## config.mk

```make
export PLATFORM = asap7
export DESIGN_NAME = sample_stream_ctrl
export DESIGN_NICKNAME = d
export VERILOG_FILES = /design/src/rtl/sample_stream_ctrl.sv
export SDC_FILE = /design/constraint.sdc
export NUM_CORES = 1
export LEC_CHECK = 0
export BUFFER_PORTS_ARGS = -buffer_cell BUFx2_ASAP7_75t_R
export CORE_MARGIN = 1
export CORE_UTILIZATION = 58
export CORNER = TC
export CTS_CLUSTER_SIZE = 12
export DETAILED_ROUTE_END_ITERATION = 10
export PLACE_DENSITY = 0.82
export SKIP_CTS_REPAIR_TIMING = 1
export SLEW_MARGIN = 10
export SYNTH_ARGS = -nofsm -noshare
export SYNTH_HDL_FRONTEND = slang
export SYNTH_SLANG_ARGS = --single-unit
```

## constraint.sdc

```tcl
# times in ps, capacitances in fF
create_clock -name clk -period 340 [get_ports clk]
set_input_delay 51 -clock clk [delete_from_list [all_inputs] [get_ports clk]]
set_output_delay 51 -clock clk [all_outputs]
set_load 1 [all_outputs]
```

## src/rtl/sample_stream_ctrl.sv

```systemverilog
// Sample playback controller: fetches 32-bit words from memory and plays them
// out as two 16-bit samples per word, one per sample_tick, in either direction.
module sample_stream_ctrl #(
    parameter int unsigned          ADDR_W     = 23,
    parameter logic [ADDR_W-1:0]    START_ADDR = '0,
    parameter logic [ADDR_W-1:0]    END_ADDR   = 23'h7FFFF
) (
    input  logic              clk,
    input  logic              reset,
    input  logic              sample_tick,
    input  logic              play,
    input  logic              forward,
    input  logic              restart,
    output logic              mem_read,
    output logic [ADDR_W-1:0] mem_address,
    input  logic              mem_waitrequest,
    input  logic [31:0]       mem_readdata,
    input  logic              mem_readdatavalid,
    output logic [15:0]       audio_out,
    output logic              audio_valid,
    output logic              underrun
);

    localparam logic [2:0] IDLE      = 3'd0;
    localparam logic [2:0] FETCH     = 3'd1;
    localparam logic [2:0] WAIT_DATA = 3'd2;
    localparam logic [2:0] FIRST     = 3'd3;
    localparam logic [2:0] SECOND    = 3'd4;

    logic [2:0]        state, state_n;
    logic [31:0]       buffer, buffer_n;
    logic              swap, swap_n;
    logic              drain, drain_n;
    logic [ADDR_W-1:0] addr_n, addr_inc, addr_dec;
    logic [15:0]       audio_n;
    logic              valid_n, underrun_n, consume;

    always_comb begin
        addr_inc = (mem_address == END_ADDR)   ? START_ADDR : mem_address + ADDR_W'(1);
        addr_dec = (mem_address == START_ADDR) ? END_ADDR   : mem_address - ADDR_W'(1);
    end

    always_comb begin
        state_n    = state;
        buffer_n   = buffer;
        swap_n     = swap;
        drain_n    = drain;
        addr_n     = mem_address;
        audio_n    = audio_out;
        valid_n    = 1'b0;
        underrun_n = 1'b0;
        consume    = sample_tick && play;

        if (restart) begin
            buffer_n = '0;
            addr_n   = forward ? START_ADDR : END_ADDR;
            // A read already accepted by the slave must have its data swallowed
            // before a new request goes out, so park in WAIT_DATA until it lands.
            if ((state == WAIT_DATA && !mem_readdatavalid) ||
                (state == FETCH && !mem_waitrequest)) begin
                state_n = WAIT_DATA;
                drain_n = 1'b1;
            end else begin
                state_n = FETCH;
                drain_n = 1'b0;
            end
        end else begin
            case (state)
                IDLE: begin
                    if (play) state_n = FETCH;
                end
                FETCH: begin
                    underrun_n = consume;
                    if (!mem_waitrequest) state_n = WAIT_DATA;
                end
                WAIT_DATA: begin
                    underrun_n = consume;
                    if (mem_readdatavalid) begin
                        if (drain) begin
                            drain_n = 1'b0;
                            state_n = FETCH;
                        end else begin
                            buffer_n = mem_readdata;
                            swap_n   = !forward;
                            state_n  = FIRST;
                        end
                    end
                end
                FIRST: begin
                    if (consume) begin
                        audio_n = swap ? buffer[31:16] : buffer[15:0];
                        valid_n = 1'b1;
                        state_n = SECOND;
                    end
                end
                SECOND: begin
                    if (consume) begin
                        audio_n = swap ? buffer[15:0] : buffer[31:16];
                        valid_n = 1'b1;
                        addr_n  = forward ? addr_inc : addr_dec;
                        state_n = FETCH;
                    end
                end
                default: state_n = IDLE;
            endcase
        end
    end

    always_ff @(posedge clk) begin
        if (!reset) begin
            state       <= IDLE;
            mem_read    <= 1'b0;
            mem_address <= START_ADDR;
            audio_out   <= '0;
            audio_valid <= 1'b0;
            underrun    <= 1'b0;
            buffer      <= '0;
            swap        <= 1'b0;
            drain       <= 1'b0;
        end else begin
            state       <= state_n;
            mem_read    <= (state_n == FETCH);
            mem_address <= addr_n;
            audio_out   <= audio_n;
            audio_valid <= valid_n;
            underrun    <= underrun_n;
            buffer      <= buffer_n;
            swap        <= swap_n;
            drain       <= drain_n;
        end
    end

endmodule

```

## asap7_excerpts/config.mk

```make
# Some lines of asap7/config.mk
# The design's config.mk overrides what is set with ?=.
export DONT_USE_CELLS          = *x1p*_ASAP7* *xp*_ASAP7*
export DONT_USE_CELLS          += SDF* ICG*
export MIN_ROUTING_LAYER       ?= M2
export MIN_CLK_ROUTING_LAYER   ?= M4
export MAX_ROUTING_LAYER       ?= M7
```

## asap7_excerpts/tech.lef

```lef
# Some lines of asap7/lef/asap7_tech_1x_201209.lef
LAYER M1
  TYPE ROUTING ;
  DIRECTION VERTICAL ;
  PITCH 0.036 ;
  WIDTH 0.018 ;
END M1
LAYER M2
  TYPE ROUTING ;
  DIRECTION HORIZONTAL ;
  WIDTH 0.018 ;
  PITCH 0.045 0.036 ;
END M2
LAYER M3
  TYPE ROUTING ;
  DIRECTION VERTICAL ;
  PITCH 0.036 ;
  WIDTH 0.018 ;
END M3
LAYER M4
  TYPE ROUTING ;
  DIRECTION HORIZONTAL ;
  PITCH 0.048 ;
  WIDTH 0.024 ;
END M4
LAYER M5
  TYPE ROUTING ;
  DIRECTION VERTICAL ;
  PITCH 0.048 ;
  WIDTH 0.024 ;
END M5
LAYER M6
  TYPE ROUTING ;
  DIRECTION HORIZONTAL ;
  PITCH 0.064 ;
  WIDTH 0.032 ;
END M6
LAYER M7
  TYPE ROUTING ;
  DIRECTION VERTICAL ;
  PITCH 0.064 ;
  WIDTH 0.032 ;
  TYPE ROUTING ;
  DIRECTION VERTICAL ;
END M7
# Some lines of asap7/lef/asap7sc7p5t_28_R_1x_220121a.lef
SITE asap7sc7p5t
  CLASS CORE ;
  SIZE 0.054 BY 0.270 ;
END asap7sc7p5t
```

## asap7_excerpts/setRC.tcl

```tcl
# Some lines of asap7/setRC.tcl
# Resistance in kohm and capacitance in fF, per um of wire. Final timing uses extracted values instead.
set_layer_rc -layer M2 -resistance 4.62311E-02 -capacitance 1.84542E-01
set_layer_rc -layer M3 -resistance 3.63251E-02 -capacitance 1.53955E-01
set_layer_rc -layer M4 -resistance 2.03083E-02 -capacitance 1.89434E-01
set_layer_rc -layer M5 -resistance 1.93005E-02 -capacitance 1.71593E-01
set_layer_rc -layer M6 -resistance 1.18619E-02 -capacitance 1.76146E-01
set_layer_rc -layer M7 -resistance 1.25311E-02 -capacitance 1.47030E-01
set_wire_rc -signal -resistance 3.23151E-02 -capacitance 1.73323E-01
set_wire_rc -clock -resistance 5.13971E-02 -capacitance 1.44549E-01
```

## asap7_excerpts/cells.lib

```liberty
/* Parts of the Liberty data used for synthesis and timing (excerpt, values as in the source).
   Cells: for some kinds of gate, the type with the most total area after synthesis. It also covers
   part of the worst setup path after synthesis. Some of that path's arcs have their delay table,
   with only the index points near the path's slews and loads. Units and nominal conditions, the
   same in each file, are given once. Everything else is left out. */
/* asap7/lib/NLDM/asap7sc7p5t_INVBUF_RVT_TT_nldm_220122.lib.gz */
library (asap7sc7p5t_INVBUF_RVT_TT_nldm_211120) {
  delay_model : table_lookup;
  capacitive_load_unit (1,ff);
  leakage_power_unit : "1pW";
  time_unit : "1ps";
  voltage_unit : "1V";
  nom_temperature : 25;
  nom_voltage : 0.7;
  operating_conditions (PVT_0P7V_25C) {
    process : 1;
    temperature : 25;
    voltage : 0.7;
  }
  lu_table_template (delay_template_7x7_x1) {
    variable_1 : input_net_transition;
    variable_2 : total_output_net_capacitance;
  }
  cell (BUFx2_ASAP7_75t_R) {
    area : 0.0729;
    pin (Y) {
      direction : output;
      function : "A";
      max_capacitance : 92.16;
      timing () {
        related_pin : "A";
        timing_sense : positive_unate;
        timing_type : combinational;
        cell_fall (delay_template_7x7_x1) {
          index_1 ("5, 10, 20, 40, 80");
          index_2 ("2.88, 5.76, 11.52");
          values ( \
            "21.5177, 26.7805, 36.4587", \
            "23.2247, 28.4881, 38.1668", \
            "26.8191, 32.0155, 41.7962", \
            "33.4216, 38.7057, 48.4234", \
            "42.5447, 48.1008, 57.9234" \
          );
        }
      }
    }
    pin (A) {
      direction : input;
      capacitance : 0.534279;
      rise_capacitance : 0.534279;
      fall_capacitance : 0.53423;
    }
  }
  cell (INVx1_ASAP7_75t_R) {
    area : 0.04374;
    pin (Y) {
      direction : output;
      function : "!A";
      max_capacitance : 46.08;
      timing () {
        related_pin : "A";
        timing_sense : negative_unate;
        timing_type : combinational;
        cell_rise (delay_template_7x7_x1) {
          index_1 ("10, 20, 40");
          index_2 ("1.44, 2.88, 5.76");
          values ( \
            "11.6159, 17.3129, 28.738", \
            "15.2686, 21.1646, 32.4575", \
            "20.6986, 28.2361, 39.9619" \
          );
        }
      }
    }
    pin (A) {
      direction : input;
      capacitance : 0.619928;
      rise_capacitance : 0.619928;
      fall_capacitance : 0.619647;
    }
  }
}
/* asap7/lib/NLDM/asap7sc7p5t_OA_RVT_TT_nldm_211120.lib.gz */
library (asap7sc7p5t_OA_RVT_TT_nldm_211120) {
  lu_table_template (delay_template_7x7_x1) {
    variable_1 : input_net_transition;
    variable_2 : total_output_net_capacitance;
  }
  cell (OA211x2_ASAP7_75t_R) {
    area : 0.11664;
    leakage_power () {
      value : 158.446;
    }
    pin (Y) {
      direction : output;
      function : "(A1 * B * C) + (A2 * B * C)";
      max_capacitance : 92.16;
    }
    pin (A1) {
      direction : input;
      capacitance : 0.488092;
      rise_capacitance : 0.483123;
      fall_capacitance : 0.488092;
    }
    pin (A2) {
      direction : input;
      capacitance : 0.516908;
      rise_capacitance : 0.516651;
      fall_capacitance : 0.516908;
    }
    pin (B) {
      direction : input;
      capacitance : 0.393812;
      rise_capacitance : 0.393812;
      fall_capacitance : 0.387549;
    }
    pin (C) {
      direction : input;
      capacitance : 0.404454;
      rise_capacitance : 0.404454;
      fall_capacitance : 0.395856;
    }
  }
  cell (OAI21x1_ASAP7_75t_R) {
    area : 0.11664;
    pin (Y) {
      direction : output;
      function : "(!A1 * !A2) + (!B)";
      max_capacitance : 46.08;
      timing () {
        related_pin : "A2";
        timing_sense : negative_unate;
        timing_type : combinational;
        cell_rise (delay_template_7x7_x1) {
          index_1 ("10, 20, 40, 80");
          index_2 ("0.72, 1.44");
          values ( \
            "11.6909, 14.5349", \
            "14.1583, 17.2087", \
            "17.7709, 21.4119", \
            "22.9054, 27.3503" \
          );
        }
      }
    }
    pin (A1) {
      direction : input;
      capacitance : 1.1124;
      rise_capacitance : 1.1124;
      fall_capacitance : 1.09705;
    }
    pin (A2) {
      direction : input;
      capacitance : 0.952497;
      rise_capacitance : 0.952497;
      fall_capacitance : 0.952422;
    }
    pin (B) {
      direction : input;
      capacitance : 1.25069;
      rise_capacitance : 1.24855;
      fall_capacitance : 1.25069;
    }
  }
}
/* asap7/lib/NLDM/asap7sc7p5t_SEQ_RVT_TT_nldm_220123.lib */
library (asap7sc7p5t_SEQ_RVT_TT_nldm_220123) {
  lu_table_template (delay_template_7x7) {
    variable_1 : input_net_transition;
    variable_2 : total_output_net_capacitance;
  }
  cell (DFFHQNx1_ASAP7_75t_R) {
    area : 0.2916;
    leakage_power () {
      value : 229.737;
    }
    pin (QN) {
      direction : output;
      function : "IQN";
      max_capacitance : 46.08;
      timing () {
        related_pin : "CLK";
        timing_sense : non_unate;
        timing_type : rising_edge;
        cell_fall (delay_template_7x7) {
          index_1 ("5, 10, 20");
          index_2 ("0.72, 1.44");
          values ( \
            "45.3965, 50.6291", \
            "47.1353, 52.3665", \
            "50.4067, 55.6394" \
          );
        }
      }
    }
    pin (CLK) {
      direction : input;
      capacitance : 0.474736;
      rise_capacitance : 0.474467;
      fall_capacitance : 0.474736;
    }
    pin (D) {
      direction : input;
      capacitance : 0.558822;
      rise_capacitance : 0.558822;
      fall_capacitance : 0.555706;
    }
    ff (IQN,IQNN) {
      clocked_on : "CLK";
      next_state : "!D";
    }
  }
}
/* asap7/lib/NLDM/asap7sc7p5t_SIMPLE_RVT_TT_nldm_211120.lib.gz */
library (asap7sc7p5t_SIMPLE_RVT_TT_nldm_211120) {
  lu_table_template (delay_template_7x7_x1) {
    variable_1 : input_net_transition;
    variable_2 : total_output_net_capacitance;
  }
  cell (AND3x1_ASAP7_75t_R) {
    area : 0.08748;
    pin (Y) {
      direction : output;
      function : "(A * B * C)";
      max_capacitance : 46.08;
      timing () {
        related_pin : "B";
        timing_sense : positive_unate;
        timing_type : combinational;
        cell_rise (delay_template_7x7_x1) {
          index_1 ("10, 20, 40, 80");
          index_2 ("2.88, 5.76");
          values ( \
            "34.2918, 46.1185", \
            "36.5231, 48.3377", \
            "40.6426, 52.5282", \
            "46.6283, 58.6928" \
          );
        }
      }
    }
    pin (A) {
      direction : input;
      capacitance : 0.589755;
      rise_capacitance : 0.589102;
      fall_capacitance : 0.589755;
    }
    pin (B) {
      direction : input;
      capacitance : 0.553015;
      rise_capacitance : 0.553015;
      fall_capacitance : 0.541101;
    }
    pin (C) {
      direction : input;
      capacitance : 0.55229;
      rise_capacitance : 0.55229;
      fall_capacitance : 0.539277;
    }
  }
  cell (NAND2x1_ASAP7_75t_R) {
    area : 0.08748;
    leakage_power () {
      value : 91.2355;
    }
    pin (Y) {
      direction : output;
      function : "(!A) + (!B)";
      max_capacitance : 46.08;
    }
    pin (A) {
      direction : input;
      capacitance : 0.990183;
      rise_capacitance : 0.990183;
      fall_capacitance : 0.953971;
    }
    pin (B) {
      direction : input;
      capacitance : 0.990331;
      rise_capacitance : 0.988843;
      fall_capacitance : 0.990331;
    }
  }
  cell (NOR2x1_ASAP7_75t_R) {
    area : 0.08748;
    pin (Y) {
      direction : output;
      function : "(!A * !B)";
      max_capacitance : 46.08;
      timing () {
        related_pin : "B";
        timing_sense : negative_unate;
        timing_type : combinational;
        cell_fall (delay_template_7x7_x1) {
          index_1 ("20, 40, 80");
          index_2 ("5.76, 11.52");
          values ( \
            "29.299, 48.0189", \
            "36.3938, 55.0684", \
            "48.7026, 69.7167" \
          );
        }
      }
    }
    pin (A) {
      direction : input;
      capacitance : 1.00136;
      rise_capacitance : 0.963743;
      fall_capacitance : 1.00136;
    }
    pin (B) {
      direction : input;
      capacitance : 1.01718;
      rise_capacitance : 1.01718;
      fall_capacitance : 1.01471;
    }
  }
}
```

Use of the excerpt's cells after synthesis
- instances and area (cell type ; count ; area of all instances (µm²)):
    DFFHQNx1 ; 79 ; 23.036
    OA211x2 ; 57 ; 6.648
    NAND2x1 ; 65 ; 5.686
    BUFx2 ; 43 ; 3.135
    OAI21x1 ; 24 ; 2.799
    AND3x1 ; 28 ; 2.449
    INVx1 ; 53 ; 2.318
    NOR2x1 ; 14 ; 1.225
    types not in the excerpt (25) ; 208 ; 22.060
    all cells ; 571 ; 69.357

Cell delays on the worst setup path before layout
No wires, ideal clock.
- path type: flip-flop to flip-flop
- clock arrival at the launching flip-flop: 0.0 ps
- arcs (cell type ; arc ; edges ; slew at the input (ps) ; load capacitance (fF) ; arc delay (ps) ; arrival at the output (ps)):
    DFFHQNx1 ; CLK -> QN ; rise -> fall ; 0.0 ; 0.53 ; 42.3 ; 42.3
    BUFx2 ; A -> Y ; fall -> fall ; 17.1 ; 4.91 ; 29.5 ; 71.8
    INVx1 ; A -> Y ; fall -> rise ; 21.0 ; 3.89 ; 25.5 ; 97.2
    AND3x1 ; B -> Y ; rise -> rise ; 37.6 ; 4.80 ; 48.1 ; 145.3
    NOR2x1 ; B -> Y ; rise -> fall ; 47.3 ; 6.25 ; 40.3 ; 185.5
    BUFx2 ; A -> Y ; fall -> fall ; 50.1 ; 9.52 ; 47.5 ; 233.0
    OAI21x1 ; A2 -> Y ; fall -> rise ; 36.7 ; 0.52 ; 16.2 ; 249.2
    OA211x2 ; A2 -> Y ; rise -> rise ; 17.7 ; 0.56 ; 26.8 ; 275.9
- data arrival time: 275.9 ps
- required time: 319.9 ps
- setup slack: 43.9 ps

==> impl_metrics.env <==
export IMPL_power_frac_clock=0.320
export IMPL_drt_total_wl_mm=1.49
export IMPL_min_delay_start="mem_readdata[9]"
export IMPL_vias=5621
export IMPL_clk_pin_slew_ps=27
export IMPL_detail_route_first_pass_iterations=4
export IMPL_cts_made_buffers=9
export IMPL_power_density_nw_per_um2=7440
export IMPL_min_period_ps=318
export IMPL_antenna_left=0
export IMPL_m2_length_um=530
export IMPL_cp_slowest_cell="AND5x1"
export IMPL_ctsHtreeMaxLevel=3
export IMPL_syn_to_final_growth_pct=13.3
export IMPL_grtUsageTotal=0.111
export IMPL_cp_common_cell="AND5x1"
export IMPL_tightest_slew_ps=156
export IMPL_synth_cells=571
export IMPL_startpoint_type="register"
export IMPL_power_internal_mw=0.414
export IMPL_r2r_slack_ps=22
export IMPL_required_ps=394
export IMPL_seq_power_share=0.501
export IMPL_clk_path_buf_depth=2
export IMPL_ys_seq_elements=79
export IMPL_path_delay_family="simple AND/OR/NAND/NOR gates"
export IMPL_hold_viol=0
export IMPL_status="completed"
export IMPL_drtIter0Drc=158
export IMPL_critPathMaxStageDelay_ps=84
export IMPL_die_height_um=12.9
export IMPL_path_class="register to register"
export IMPL_power_switching_mw=0.170
export IMPL_slew_headroom=0.511
export IMPL_dieWidth_um=12.9
export IMPL_min_to="buffer[9]"
export IMPL_switching_share=0.291
export IMPL_slew_violations=0
export IMPL_cts_tree="built"
export IMPL_antenna_cells=0
export IMPL_wl_per_cell_um=2.05
export IMPL_fin_crit_sh=0.935
export IMPL_start_util=0.589
export IMPL_synthesis_nets=611
export IMPL_cap_violations=0
export IMPL_dp_hpwl_mm=1.08
export IMPL_nNetsFinal=683
export IMPL_numClockSinks=79
export IMPL_finalSetupTns_ps=0
export IMPL_gp_congestion=0.641
export IMPL_finalSetupViolCount=0
export IMPL_grt_setup_unrepaired="no"
export IMPL_grt_overflow_total=0
export IMPL_rows=40
export IMPL_comb_power_share=0.179
export IMPL_grt_pass1_vias=5186
export IMPL_n_fill_cell=617
export IMPL_ys_warn_count=1
export IMPL_async_reset_ff_frac=0
export IMPL_grt_pass1_wl_mm=2.41
export IMPL_io_pins=82
export IMPL_root_buffer="BUFx4"
export IMPL_r2r_cells=5
export IMPL_fmax_mhz=3150
export IMPL_synthFlopType="DFFHQNx1"
export IMPL_crit_fanout=12
export IMPL_core_area_um2=118
export IMPL_hp_class="input port to register"
export IMPL_p_leak_nw=73.7
export IMPL_portBuffers=81
export IMPL_skew_ps=3.99
export IMPL_clk_latency_ps=65
export IMPL_drcViolationCount=0
export IMPL_r2r_end="mem_address[10]"
export IMPL_worstPathArrival_ps=371
export IMPL_max_vdd_ir_drop_mv=3.73
export IMPL_grt_max_degree=35
export IMPL_syn_area_um2=69.4
export IMPL_cp_end_kind="register"
export IMPL_die_area_um2=167
export IMPL_synth_cell_types=33
export IMPL_wl_m3_um=714
export IMPL_avgSynthCellArea_um2=0.121
export IMPL_whs_path_depth=2
export IMPL_r2r_start="mem_address[3]"
export IMPL_path_buf_inv=0
export IMPL_fin_util=0.667
export IMPL_wl_m4_um=191
export IMPL_path_cells="AND5x1 -> AND4x1 -> AO22x1 -> AND5x1 -> OR4x1"
export IMPL_drive_above_1_share=0.355
export IMPL_ys_seq_area_frac=0.332
export IMPL_viasPerCell=7.72
[cells by family after synthesis]
logic type | count (synthesis) | share of synthesized area
XOR/XNOR | 3 | 0.00694
AO/OA/AOI/OAI | 148 | 0.248
flip-flops | 79 | 0.332
AND/OR/NAND/NOR | 239 | 0.324
buffers and inverters | 102 | 0.0896
[flip-flops by register name (all words and copies together) (netlist names)]
| name | flops |
|---|---|
| mem_read | 1 |
| mem_address | 23 |
| underrun | 1 |
| audio_valid | 1 |
| audio_out | 16 |
| drain | 1 |
| swap | 1 |
| state | 3 |
| buffer | 32 |
[layout make-up]
cell class                 instances  area, um^2  area share
timing repair buffer             110        8.73       0.111
tap                               80        2.33      0.0297
clock buffer                      12        1.40      0.0178
sequential                        79        23.0       0.293
inverter                          53        2.32      0.0295
clock inverter                     4       0.627     0.00798
multi-input combinational        390        40.1       0.511
[layer usage]
metal,vias up,track usage,part of all wire
M1,2200,-,-
M7,-,0,0
M6,0,0,0
M3,443,0.216,0.48
M2,2910,0.253,0.35
M4,68,0.0320,0.13
M5,0,0.0402,0.039
[layout by cell type, fill, tap and decap left out, types with 11 or more instances in the layout]
| cell type | count |
|---|---|
| OR3x1 | 44 |
| OA21x2 | 12 |
| AO21x1 | 23 |
| OA211x2 | 57 |
| OAI21x1 | 24 |
| AOI21x1 | 11 |
| NOR2x1 | 14 |
| OR4x1 | 19 |
| NAND2x1 | 65 |
| AND3x1 | 28 |
| BUFx3 | 24 |
| INVx1 | 53 |
| DFFHQNx1 | 79 |
| BUFx2 | 82 |
| AND2x2 | 21 |
| AND4x1 | 22 |
[metrics by stage]
step,hold WS [ps],worst slack (ps),cells,power [mW],area [um^2]
floorplan,67.2,43.9,571,0.384,69.4
global placement,70.1,32.7,712,0.406,76.5
detailed placement,70.7,25.7,712,0.408,76.5
CTS,12.8,26.2,728,0.584,78.6
global route,9.80,18.5,728,0.599,78.6
finish,14.2,22.2,728,0.584,78.6
[cells in the mapped netlist, types with 2 or more instances]
| library cell | instances | area share |
|---|---|---|
| AND2x2 | 21 | 0.026 |
| AND3x1 | 28 | 0.035 |
| AND4x1 | 22 | 0.032 |
| AND5x1 | 7 | 0.012 |
| AO21x1 | 23 | 0.029 |
| AO221x1 | 6 | 0.013 |
| AO22x1 | 2 | 0.0038 |
| AO32x1 | 4 | 0.0067 |
| AO33x2 | 2 | 0.0042 |
| AOI211x1 | 3 | 0.0076 |
| AOI21x1 | 11 | 0.018 |
| BUFx2 | 43 | 0.045 |
| BUFx3 | 2 | 0.0025 |
| BUFx6f | 4 | 0.0084 |
| DFFHQNx1 | 79 | 0.33 |
| INVx1 | 53 | 0.033 |
| NAND2x1 | 65 | 0.082 |
| NAND3x1 | 2 | 0.0046 |
| NOR2x1 | 14 | 0.018 |
| NOR3x1 | 6 | 0.014 |
| OA211x2 | 57 | 0.096 |
| OA21x2 | 12 | 0.018 |
| OA31x2 | 2 | 0.0063 |
| OAI21x1 | 24 | 0.040 |
| OR2x2 | 5 | 0.0063 |
| OR3x1 | 44 | 0.055 |
| OR4x1 | 19 | 0.028 |
| OR5x1 | 5 | 0.0084 |
| XNOR2x2 | 2 | 0.0046 |
[power groups by stage]
stage / Clock, mW / Sequential, mW / Combinational, mW
floorplan: 0 / 0.301 / 0.0830
CTS: 0.188 / 0.293 / 0.103
global placement: 0 / 0.304 / 0.102
detailed placement: 0 / 0.304 / 0.103
finish: 0.187 / 0.293 / 0.104
global route: 0.197 / 0.293 / 0.109
[worst max path at each step]
stage                   start               to  slack, ps  cells after the start
2_1_floorplan        state[2]     audio_out[5]         44                      7
3_3_place_gp   mem_address[3]  mem_address[10]         33                      5
3_5_place_dp   mem_address[3]  mem_address[10]         26                      5
4_1_cts        mem_address[3]  mem_address[10]         26                      5
5_1_grt        mem_address[3]  mem_address[10]         19                      5
6_report       mem_address[3]  mem_address[10]         22                      5
(Power assumes the default switching activity.)
